## src/rtl/wave_dac_pkg.sv

```systemverilog
// Shared types and constants for the waveform DAC SPI output stage.
package wave_dac_pkg;

    typedef enum logic [2:0] {
        IDLE,
        LEAD,
        SHIFT,
        TRAIL,
        GAP
    } state_t;

    localparam int FRAME_BITS  = 24;
    localparam int SHIFT_SLOTS = 2 * FRAME_BITS;
    localparam int GAP_SLOTS   = 2;

    localparam logic [7:0]  CTRL_BYTE = 8'h00;
    localparam logic [15:0] MIDSCALE  = 16'h8000;

    localparam logic [2:0] MODE_COS = 3'b001;
    localparam logic [2:0] MODE_SIN = 3'b010;
    localparam logic [2:0] MODE_TAN = 3'b100;

    // tan has no bounded DAC mapping, so it parks the output at midscale
    function automatic logic [15:0] select_code(
        input logic [2:0]  ena,
        input logic [15:0] word
    );
        if (ena == MODE_COS || ena == MODE_SIN)
            return word;
        return MIDSCALE;
    endfunction

endpackage

```

## src/rtl/wave_dac_sample_timer.sv

```systemverilog
// Programmable sample-rate timer: one tick every sample_div+1 cycles.
module wave_dac_sample_timer (
    input  logic        clk,
    input  logic        rst,
    input  logic [15:0] sample_div,
    output logic        tick
);

    logic [15:0] tcnt;

    assign tick = (sample_div != 16'd0) && (tcnt == sample_div);

    // a period shortened below tcnt lets the counter wrap at 16 bits
    always_ff @(posedge clk or posedge rst) begin
        if (rst)
            tcnt <= 16'd0;
        else if (sample_div == 16'd0 || tick)
            tcnt <= 16'd0;
        else
            tcnt <= tcnt + 16'd1;
    end

endmodule

```

## src/rtl/wave_dac_spi.sv

```systemverilog
// Samples the generator word and shifts it to a 16-bit SPI DAC in 24-bit frames.
// Define WAVE_DAC_OVERRUN_CNT_EN to keep the dropped-sample counter.
module wave_dac_spi
    import wave_dac_pkg::*;
#(
    parameter int CLK_DIV = 2
) (
    input  logic        clk,
    input  logic        rst,
    input  logic [2:0]  ena,
    input  logic [31:0] data,
    input  logic [15:0] sample_div,
    output logic        dac_cs_n,
    output logic        dac_sclk,
    output logic        dac_mosi,
    output logic        busy,
    output logic [7:0]  overrun_cnt
);

    localparam int SW = (CLK_DIV > 1) ? $clog2(CLK_DIV) : 1;
    localparam logic [SW-1:0] SLOT_MAX = SW'(CLK_DIV - 1);
    localparam logic [SW-1:0] SLOT_ONE = SW'(1);
    localparam logic [5:0] SHIFT_LAST = 6'(SHIFT_SLOTS - 1);
    localparam logic [5:0] GAP_LAST   = 6'(GAP_SLOTS - 1);

    logic tick;
    state_t state, state_nxt;
    logic [SW-1:0] slot, slot_nxt;
    logic [5:0] half, half_nxt;
    logic [FRAME_BITS-1:0] shreg, shreg_nxt;
    logic cs_n_nxt, sclk_nxt, mosi_nxt, busy_nxt;
    logic slot_last;
    logic unused_data;

    assign unused_data = ^data[31:16];

    wave_dac_sample_timer u_timer (
        .clk        (clk),
        .rst        (rst),
        .sample_div (sample_div),
        .tick       (tick)
    );

    assign slot_last = (slot == SLOT_MAX);

    always_comb begin
        state_nxt = state;
        slot_nxt  = '0;
        half_nxt  = half;
        shreg_nxt = shreg;
        cs_n_nxt  = dac_cs_n;
        sclk_nxt  = dac_sclk;
        mosi_nxt  = dac_mosi;
        if (state != IDLE)
            slot_nxt = slot_last ? '0 : slot + SLOT_ONE;
        case (state)
            IDLE: begin
                if (tick) begin
                    state_nxt = LEAD;
                    shreg_nxt = {CTRL_BYTE, select_code(ena, data[15:0])};
                    cs_n_nxt  = 1'b0;
                    sclk_nxt  = 1'b0;
                    mosi_nxt  = 1'b0;
                end
            end
            LEAD: begin
                if (slot_last) begin
                    state_nxt = SHIFT;
                    half_nxt  = '0;
                    sclk_nxt  = 1'b1;
                    mosi_nxt  = shreg[FRAME_BITS-1];
                    shreg_nxt = {shreg[FRAME_BITS-2:0], 1'b0};
                end
            end
            SHIFT: begin
                if (slot_last) begin
                    if (half == SHIFT_LAST) begin
                        state_nxt = TRAIL;
                        half_nxt  = '0;
                        sclk_nxt  = 1'b0;
                        mosi_nxt  = 1'b0;
                    end else begin
                        half_nxt = half + 6'd1;
                        // even half-slots are high; leaving one drops sclk
                        if (!half[0]) begin
                            sclk_nxt = 1'b0;
                        end else begin
                            sclk_nxt  = 1'b1;
                            mosi_nxt  = shreg[FRAME_BITS-1];
                            shreg_nxt = {shreg[FRAME_BITS-2:0], 1'b0};
                        end
                    end
                end
            end
            TRAIL: begin
                if (slot_last) begin
                    state_nxt = GAP;
                    half_nxt  = '0;
                    cs_n_nxt  = 1'b1;
                end
            end
            GAP: begin
                if (slot_last) begin
                    if (half == GAP_LAST)
                        state_nxt = IDLE;
                    else
                        half_nxt = half + 6'd1;
                end
            end
            default: begin
                state_nxt = IDLE;
                cs_n_nxt  = 1'b1;
                sclk_nxt  = 1'b0;
                mosi_nxt  = 1'b0;
            end
        endcase
        busy_nxt = (state_nxt != IDLE);
    end

    always_ff @(posedge clk or posedge rst) begin
        if (rst) begin
            state    <= IDLE;
            slot     <= '0;
            half     <= '0;
            shreg    <= '0;
            dac_cs_n <= 1'b1;
            dac_sclk <= 1'b0;
            dac_mosi <= 1'b0;
            busy     <= 1'b0;
        end else begin
            state    <= state_nxt;
            slot     <= slot_nxt;
            half     <= half_nxt;
            shreg    <= shreg_nxt;
            dac_cs_n <= cs_n_nxt;
            dac_sclk <= sclk_nxt;
            dac_mosi <= mosi_nxt;
            busy     <= busy_nxt;
        end
    end

`ifdef WAVE_DAC_OVERRUN_CNT_EN
    logic [7:0] ovr;

    always_ff @(posedge clk or posedge rst) begin
        if (rst)
            ovr <= 8'h00;
        else if (tick && busy && ovr != 8'hFF)
            ovr <= ovr + 8'd1;
    end

    assign overrun_cnt = ovr;
`else
    assign overrun_cnt = 8'h00;
`endif

endmodule

```

## config.mk

```make
export PLATFORM = ihp-sg13g2
export DESIGN_NAME = wave_dac_spi
export DESIGN_NICKNAME = d
export VERILOG_FILES = /design/src/rtl/wave_dac_pkg.sv /design/src/rtl/wave_dac_sample_timer.sv /design/src/rtl/wave_dac_spi.sv
export SDC_FILE = /design/constraint.sdc
export NUM_CORES = 1
export LEC_CHECK = 0
export ABC_AREA = 1
export BUFFER_PORTS_ARGS = -buffer_cell sg13g2_buf_2
export CELL_PAD_IN_SITES_DETAIL_PLACEMENT = 0
export CELL_PAD_IN_SITES_GLOBAL_PLACEMENT = 2
export CORE_MARGIN = 25
export CORE_UTILIZATION = 35
export CTS_CLUSTER_DIAMETER = 40
export CTS_CLUSTER_SIZE = 4
export DETAILED_ROUTE_END_ITERATION = 7
export PLACE_DENSITY = 0.92
export SYNTH_ARGS = -nofsm -noshare
export SYNTH_HDL_FRONTEND = slang
export SYNTH_SLANG_ARGS = --single-unit
export TNS_END_PERCENT = 5
```

## constraint.sdc

```tcl
create_clock -name clk -period 1.9 [get_ports clk]
set_clock_uncertainty 0.1 [all_clocks]
set_input_delay 0.285 -clock clk [delete_from_list [all_inputs] [get_ports clk]]
set_output_delay 0.285 -clock clk [all_outputs]
set_load 0.02 [all_outputs]
```

==> results of run 1 <==
## critical path, stage by stage (launching register included)
cell and delay [ns]:
dfrbpq_1 0.23, nand2_2 0.08, nor3_2 0.13, nand4_1 0.23, nor3_2 0.18, nand4_1 0.22
nor3_2 0.18, nand2_2 0.09, nand2b_2 0.04, nor2b_2 0.09
## logic make-up after synthesis
family          share of synthesized area, %
xor+xnor                               4.882
flops                                  52.34
simple gates                           23.23
compound gates                         11.80
other cells                           0.1436
buf+inv                                7.251
mux                                   0.3590
## flip-flops by register name (all words and copies together), names as in the netlist
register	cells
state	3
dac_cs_n	1
shreg	24
dac_mosi	1
u_timer.tcnt	16
busy	1
half	6
dac_sclk	1
slot	1
## per-stage QoR
stage          std cells  hold WS [ns]  cell area (µm²)  util (%)
2_1_floorplan        341        0.1668             5106         -
3_3_place_gp         386        0.1789             5552     39.64
3_5_place_dp         386        0.1836             5552     39.64
4_1_cts              397        0.1269             5694     40.65
5_1_grt              397        0.1155             5694     40.65
6_report             397        0.1401             5694     40.65
## power by group
part / switching [mW] / internal (mW)
clock: 0.242 / 0.178
sequential: 0.0271 / 1.57
combinational: 0.0671 / 0.0661
## worst paths after layout
path,from,end,slack (ns),cells after the start
worst max register to register,u_timer.tcnt[0],u_timer.tcnt[15],0.21,9
worst min-delay path,data[0],shreg[0],0.14,3
worst min register to register,shreg[5],shreg[5],0.19,2
min in group asynchronous,rst,shreg[10],0.33,2
max in group asynchronous,rst,u_timer.tcnt[2],0.98,4
worst max-delay path,u_timer.tcnt[0],u_timer.tcnt[15],0.21,9
## synthesized netlist by cell type, types with 2 or more instances
master,number
dfrbpq_1,54
inv_1,45
nand2_1,45
nor2_1,39
o21ai_1,35
nor3_1,22
a22oi_1,16
buf_1,13
nand3_1,11
xor2_1,10
nand4_1,7
xnor2_1,7
a21oi_1,6
a21o_1,4
nor3_2,4
buf_2,3
nand2_2,2
nor2b_1,2
nor4_1,2
## metal layers
| metal | wire, µm | up-vias |
|---|---|---|
| Metal1 | - | 1257 |
| Metal2 | 5253 | 997 |
| Metal3 | 3657 | 32 |
| Metal4 | 133 | 2 |
| Metal5 | 6 | - |
## area by class of cell
cell class	count	area (µm²)	share of cell area, %
clock buffer	9	130.6	2.294
timing repair buffer	61	567.9	9.974
tie	8	58.06	1.020
sequential	54	2645	46.46
clock inverter	2	10.89	0.1912
inverter	45	244.9	4.302
multi-input combinational	218	2036	35.76
==> run metrics, run 1 <==
routed via count 2288; Max Fclk 591.0 MHz; share of the synthesized area in the top cell type 52.34%; setup violators final 0; crit end category flip-flop; Least-Margin Pin Slew 0.2685 ns; cell taking the most area after synthesis dfrbpq_1; RSZ-0062 raised after global routing no; Core Footprint 14010 µm²; commonest non-fill, non-tap cell in the layout dfrbpq_1; die width 170.2 µm; Metal4 Use GR 0%; total power 2.148 mW; Fillers 882; # resized after CTS 0; final hold vios 0; Ys Warns 1; num ports 65; CP Data Required Time 1.91 ns; row cnt 31; #FFs+latches synth 54; CTS tree done; gr usage total 4.381%; die area 28960 µm²; Final min period 1.692 ns; DRT iter0 DRCs 93; Area contributors post-synth dfrbpq_1 52%, nand2_1 6.5%, o21ai_1 6.3%; Leakage 542.2 nW; post-CTS setup buffer count 0; max-fanout violation count 0; fin crit share 89.06%; DP Worst Slack 0.1575 ns; Worst-path clk slew 0.05 ns; drt pass-1 iters 4; largest net degree at the start of global routing 9; buffers added on ports 40; Detail Placement HPWL 7266 µm; post-cts hold buffer count 0; Sink Count 54; Post-Syn Area 5055 µm²; TNS Setup 0 ns; final worst setup slack 0.2079 ns; initial core utilization 36.09%; Synth cell types 26; dominant synthesized flop cell dfrbpq_1; maximum resistive drop on vdd 0.003723 V; CTS root buffer buf_4; Tapcells 0; commonest cells after routing, fill and taps aside 54 x dfrbpq_1, 47 x inv_1, 45 x nand2_1, 43 x buf_2, 39 x nor2_1; diodes inserted 0; vias in the first global route 2392; Layout Nets 450; initial antenna violation count 0; Clock Latency Late Sink 0.23 ns; first-pass GRT wire length 14440 µm; layout cell share with drive strength beyond 1 16.12%; WL per Instance 22.80 µm; Metal2 Track Usage GR 11.71%; Slew headroom 89.29%; max_cap viols 0; GR peak layer Metal2; status complete, no violations; crit path max fanout 4; CP startpoint kind flip-flop; pwr dens 377.3 nW/µm²; crit path DAT 1.71 ns; Worst Hold Class primary input to flip-flop; Area growth syn-to-layout 12.63%; H-tree levels 3; Seq/Total Area, Yosys 52.34%; critical path class flip-flop to flip-flop; worst-case clock buffer depth 2; Vias/cell 5.763; RePlAce Congestion 0.4950; syn_area_per_cell 15.13 µm²; DRC violations left 0; die height 170.2 µm; total grt overflow 0; final WL 9050 µm; synthesized instance count 334; CTS Buf Count 9; Slew Limit Fails 0; ANT nets after route 0; GR Metal3 Demand/Resource 6.414%
Note: power is estimated with default switching activity, not from simulation.
==> inputs of run 2 (changes only) <==
- CORE_UTILIZATION: 35 -> 31
- PLACE_DENSITY: 0.92 -> 0.86
- clock period: 1.9 -> 1.5 ns (I/O delays scaled with it)
==> run 2 against run 1 <==
Core utilization fell by 2.8 points. Clock power rose by 26%. Combinational power rose by 35%. Via count rose by 4.5%.
==> run metrics, run 2 (synthesis results as in run 1) <==
Max Fclk 689.3 MHz; Hold Startpoint data[0]; highest metal used Metal4; Placed Area 5788 µm²; max-fanout violation count 0; status complete, no violations; CP startpoint kind flip-flop; top flop regs shreg (24), u_timer.tcnt (16), half (6); crit end category flip-flop; buffers added on ports 40; setup violators final 0; RSZ-0062 raised after global routing yes; H-tree levels 3; worst-case clock buffer depth 2; Worst-path clk slew 0.05 ns; Clock Latency Late Sink 0.24 ns; first-pass GRT wire length 15070 µm; max reg flops 24; reg2reg path depth 9; final worst setup slack 0.04920 ns; WL per Instance 22.27 µm; RePlAce Congestion 0.4807; gr usage total 4.192%; Reg2Reg Setup Slack 0.05 ns; ANT nets after route 0; CTS Buf Count 9; CP Data Required Time 1.52 ns; CP max-delay cell dfrbpq_2; TNS Setup 0 ns; die area 31580 µm²; CP peak stage delay 0.22 ns; initial core utilization 31.86%; CP cell instances nand2_2 > nor3_2 > nand4_1 > nor3_2 > nand4_1 > nor3_2 > nand2_2 > nand2b_2 > nor2b_2; r2r startpoint u_timer.tcnt[0]; Vias/cell 5.637; Detail Placement HPWL 7609 µm; Sink Count 54; fin crit share 96.72%; Metal3 WL 4217 µm; final WL 9442 µm; routed via count 2390; die height 177.7 µm; diodes inserted 0; largest net degree at the start of global routing 9; CTS tree done; Layout Nets 477; DRC violations left 0; DRT Metal2 WL 5091 µm; critical path class flip-flop to flip-flop; pwr dens 454.8 nW/µm²; initial antenna violation count 0; post-cts hold buffer count 0; hold path depth 3; Final min period 1.451 ns; max_cap viols 0; Area growth syn-to-layout 18.84%; DP Worst Slack -0.08162 ns; maximum resistive drop on vdd 0.004990 V; Slew headroom 88.95%; vias in the first global route 2523; die width 177.7 µm; DRT iter0 DRCs 104; worst min-delay path endpoint shreg[0]; Tapcells 0; drt pass-1 iters 4; Metal4 WL 133 µm; total grt overflow 0; worst r2r dst u_timer.tcnt[15]; Crit path top cell by count nor3_2; Worst Hold Class primary input to flip-flop; Slew Limit Fails 0; final hold vios 0; commonest non-fill, non-tap cell in the layout buf_2; crit path DAT 1.47 ns; crit path max fanout 4; Leakage 634.5 nW; row cnt 33; Final Cell Area 6007 µm²; Core Footprint 15870 µm²; Largest Register shreg; Fillers 1060; commonest cells after routing, fill and taps aside 50 x buf_2, 49 x dfrbpq_1, 46 x inv_1, 41 x nand2_1; CTS root buffer buf_4; layout cell share with drive strength beyond 1 21.93%; Least-Margin Pin Slew 0.2771 ns; num ports 65
==> run 2: cell types whose count changed in the layout (fill, tap and decap cells not counted), moves of 3 or more <==
cell and delta:
buf_1 +16, buf_4 +3, nor2_2 +4, nand2_1 -4
buf_2 +7, dfrbpq_2 +5, dfrbpq_1 -5, nor2_1 -4
nand2_2 +4
==> run 2: per-stage QoR <==
step | utilization [%] | hold slack, ns | cells | power, mW
floorplan | - | 0.1668 | 341 | 2.149
global placement | 36.48 | 0.1768 | 412 | 2.215
detailed placement | 36.48 | 0.1793 | 412 | 2.219
CTS | 37.39 | 0.05753 | 423 | 2.749
global route | 37.86 | 0.05107 | 424 | 2.837
finish | 37.86 | 0.07396 | 424 | 2.732
==> run 2: worst max path at each step <==
stage	cells past startpoint	slack, ns	to	from
2_1_floorplan	1	0.02	busy	rst
3_3_place_gp	11	-0.05	shreg[18]	sample_div[12]
3_5_place_dp	11	-0.08	shreg[5]	sample_div[12]
4_1_cts	9	0.01	u_timer.tcnt[15]	u_timer.tcnt[0]
5_1_grt	9	-0.09	u_timer.tcnt[15]	u_timer.tcnt[0]
6_report	9	0.05	u_timer.tcnt[15]	u_timer.tcnt[0]
==> run 2: per-layer routing <==
layer | GRT usage (%) | vias to the layer above
Metal1 | - | 1314
Metal2 | 10.31 | 1054
Metal3 | 6.839 | 22
Metal4 | 0 | 0
Metal5 | 0 | -
==> run 2: timing repair <==
item / 4_1_cts / 5_1_grt
setup endpoints to repair: 3 / 30
setup buffers: 0 / 1
pin swaps: 0 / 2
resized for setup: 1 / 19
==> run 2: final cells by class <==
type	count	area, µm²	area share, %
sequential	54	2654	44.19
multi-input combinational	218	2092	34.82
timing repair buffer	88	814.7	13.56
inverter	45	246.8	4.108
clock buffer	9	130.6	2.175
tie	8	58.06	0.9665
clock inverter	2	10.89	0.1812
==> run 2: worst max-delay path: cells and delay by family (launching register included) <==
kind,cells,cell delay (ns)
flip-flops,1,0.22
AND/OR/NAND/NOR,9,1.02
==> run 2: report_power, final <==
part	internal [mW]	switching, mW	total (mW)
Clock	0.225	0.305	0.531
Combinational	0.0902	0.0893	0.179
Sequential	1.99	0.0342	2.02
Total	2.30	0.429	2.73
==> inputs of run 3 (changes only) <==
- clock period: 1.5 -> 1.3 ns (I/O delays scaled with it)
==> run 3 against run 2 <==
The run now ends with negative setup slack unresolved. Worst hold slack worse by 0.034 ns. Critical path depth is the same. Core utilization increased by 1.5 points. Clock-buffer cell count unchanged. Non-clock buffer count increased by 26. Highest routed layer unchanged. Wire length rose by 3.7%. Final area rose by 3.9%. Final cell count up 6.1%. Largest power group unchanged. Clock power is 17% higher.
==> run metrics, run 3 (synthesis results as in run 1) <==
status finished with violations; failing checks negative setup slack; commonest cells after routing, fill and taps aside 56 x buf_1, 50 x dfrbpq_1, 48 x buf_2, 43 x inv_1, 42 x nand2_1; row cnt 33; layout cell share with drive strength beyond 1 21.11%; CP startpoint kind flip-flop; CTS root buffer buf_4; crit path max fanout 4; placed instance count 437; Reg2Reg Setup Slack -0.12 ns; Vias/cell 5.440; Clock Latency Late Sink 0.24 ns; Leakage 619.8 nW; final hold vios 0; fin crit share 109.1%; worst-case clock buffer depth 2; setup violators final 31; Layout Nets 503; Fillers 1058; total power 3.189 mW; commonest non-fill, non-tap cell in the layout buf_1; WL per Instance 21.76 µm; final worst setup slack -0.1189 ns; DRC violations left 0; crit path DAT 1.45 ns; DRT iter0 DRCs 99; Largest Register shreg; Sink Count 54; critical path class flip-flop to flip-flop; diodes inserted 0; Comb power frac 7.5%; Net Sw Power 0.5143 mW; Max Fclk 704.8 MHz; Worst-path clk slew 0.05 ns; RSZ-0062 raised after global routing yes; Core Footprint 15870 µm²; crit end category flip-flop; vias in the first global route 2650; area of the multi-input gates 2096 µm²; buffers added on ports 40; die width 177.7 µm; Slew headroom 90.51%; P_int 2.674 mW; Least-Margin Pin Slew 0.2381 ns; Sequential cell area 2653 µm²; Detail Placement HPWL 7898 µm; initial core utilization 31.86%; drt pass-1 iters 4; CTS Buf Count 9; gr usage total 4.428%; Worst Hold Class primary input to flip-flop; CP Data Required Time 1.33 ns; ANT nets after route 0; Final min period 1.419 ns; final cell count without fillers 450; max-fanout violation count 0; post-cts hold buffer count 0; total grt overflow 0; sequential power share 73.1%; first-pass GRT wire length 15850 µm; largest net degree at the start of global routing 9; Fin Hold WS 0.03974 ns; Clk pwr share 19.4%; num ports 65; max reg flops 24; CTS tree done; initial antenna violation count 0; pwr dens 510.9 nW/µm²; H-tree levels 3; top flop regs shreg (24), u_timer.tcnt (16), half (6); Slew Limit Fails 0; die height 177.7 µm; Switching Share 16.13%; max_cap viols 0; RePlAce Congestion 0.4807; routed via count 2448; final WL 9793 µm; maximum resistive drop on vdd 0.005997 V; die area 31580 µm²; Area growth syn-to-layout 23.47%; Tapcells 0
[run 3: final timing paths]
path	start	cells past startpoint	end
setup / recovery	u_timer.tcnt[0]	9	u_timer.tcnt[15]
hold / removal	data[0]	3	shreg[0]
setup reg to reg	u_timer.tcnt[0]	9	u_timer.tcnt[15]
hold reg to reg	shreg[16]	2	shreg[17]
max in group asynchronous	rst	4	u_timer.tcnt[6]
min in group asynchronous	rst	2	shreg[12]
[run 3: layer usage]
metal / GRT usage [%] / share of wire [%] / vias up / wire length (µm)
Metal5: 0 / 0 / - / 0
Metal3: 6.950 / 43 / 19 / 4196
Metal2: 11.25 / 56 / 1062 / 5498
Metal1: - / - / 1367 / -
Metal4: 0 / 0.99 / 0 / 97
[run 3: critical path, cell delays in order (launching register included)]
cell and delay, ns:
dfrbpq_2 0.21, nand2_2 0.07, nor3_2 0.09, nand4_1 0.17
nor3_2 0.12, nand4_1 0.17, nor3_2 0.17, nand3_1 0.12
nand2_1 0.07, nor2b_2 0.03
[run 3: area by class of cell]
cell class / count / area share, %
inverter: 45 / 4.041
multi-input combinational: 218 / 33.58
sequential: 54 / 42.50
timing repair buffer: 114 / 16.69
clock buffer: 9 / 2.093
tie: 8 / 0.9302
clock inverter: 2 / 0.1744
[run 3: what timing repair did]
item                       4_1_cts  5_1_grt
pin swaps                        0        1
setup buffers                    0        2
resized for setup                8       15
setup endpoints to repair       32       50
[run 3: power groups by stage]
stage               Sequential (mW)  Clock (mW)  Combinational, mW
finish                         2.33       0.620              0.239
global route                   2.33       0.702              0.276
global placement               2.36           0              0.223
floorplan                      2.35           0              0.125
CTS                            2.33       0.648              0.230
detailed placement             2.36           0              0.229
[run 3: per-stage QoR]
| step | instance area [µm²] | utilization [%] | worst slack [ns] | setup TNS, ns |
|---|---|---|---|---|
| after global routing | 6242 | 39.34 | -0.2991 | -6.744 |
| final | 6242 | 39.34 | -0.1189 | -1.727 |
| after global placement | 5991 | 37.76 | -0.1797 | -4.742 |
| after detailed placement | 5991 | 37.76 | -0.2091 | -5.776 |
| after floorplan | 5108 | - | -0.1186 | -0.5809 |
| after CTS | 6156 | 38.80 | -0.1386 | -2.409 |
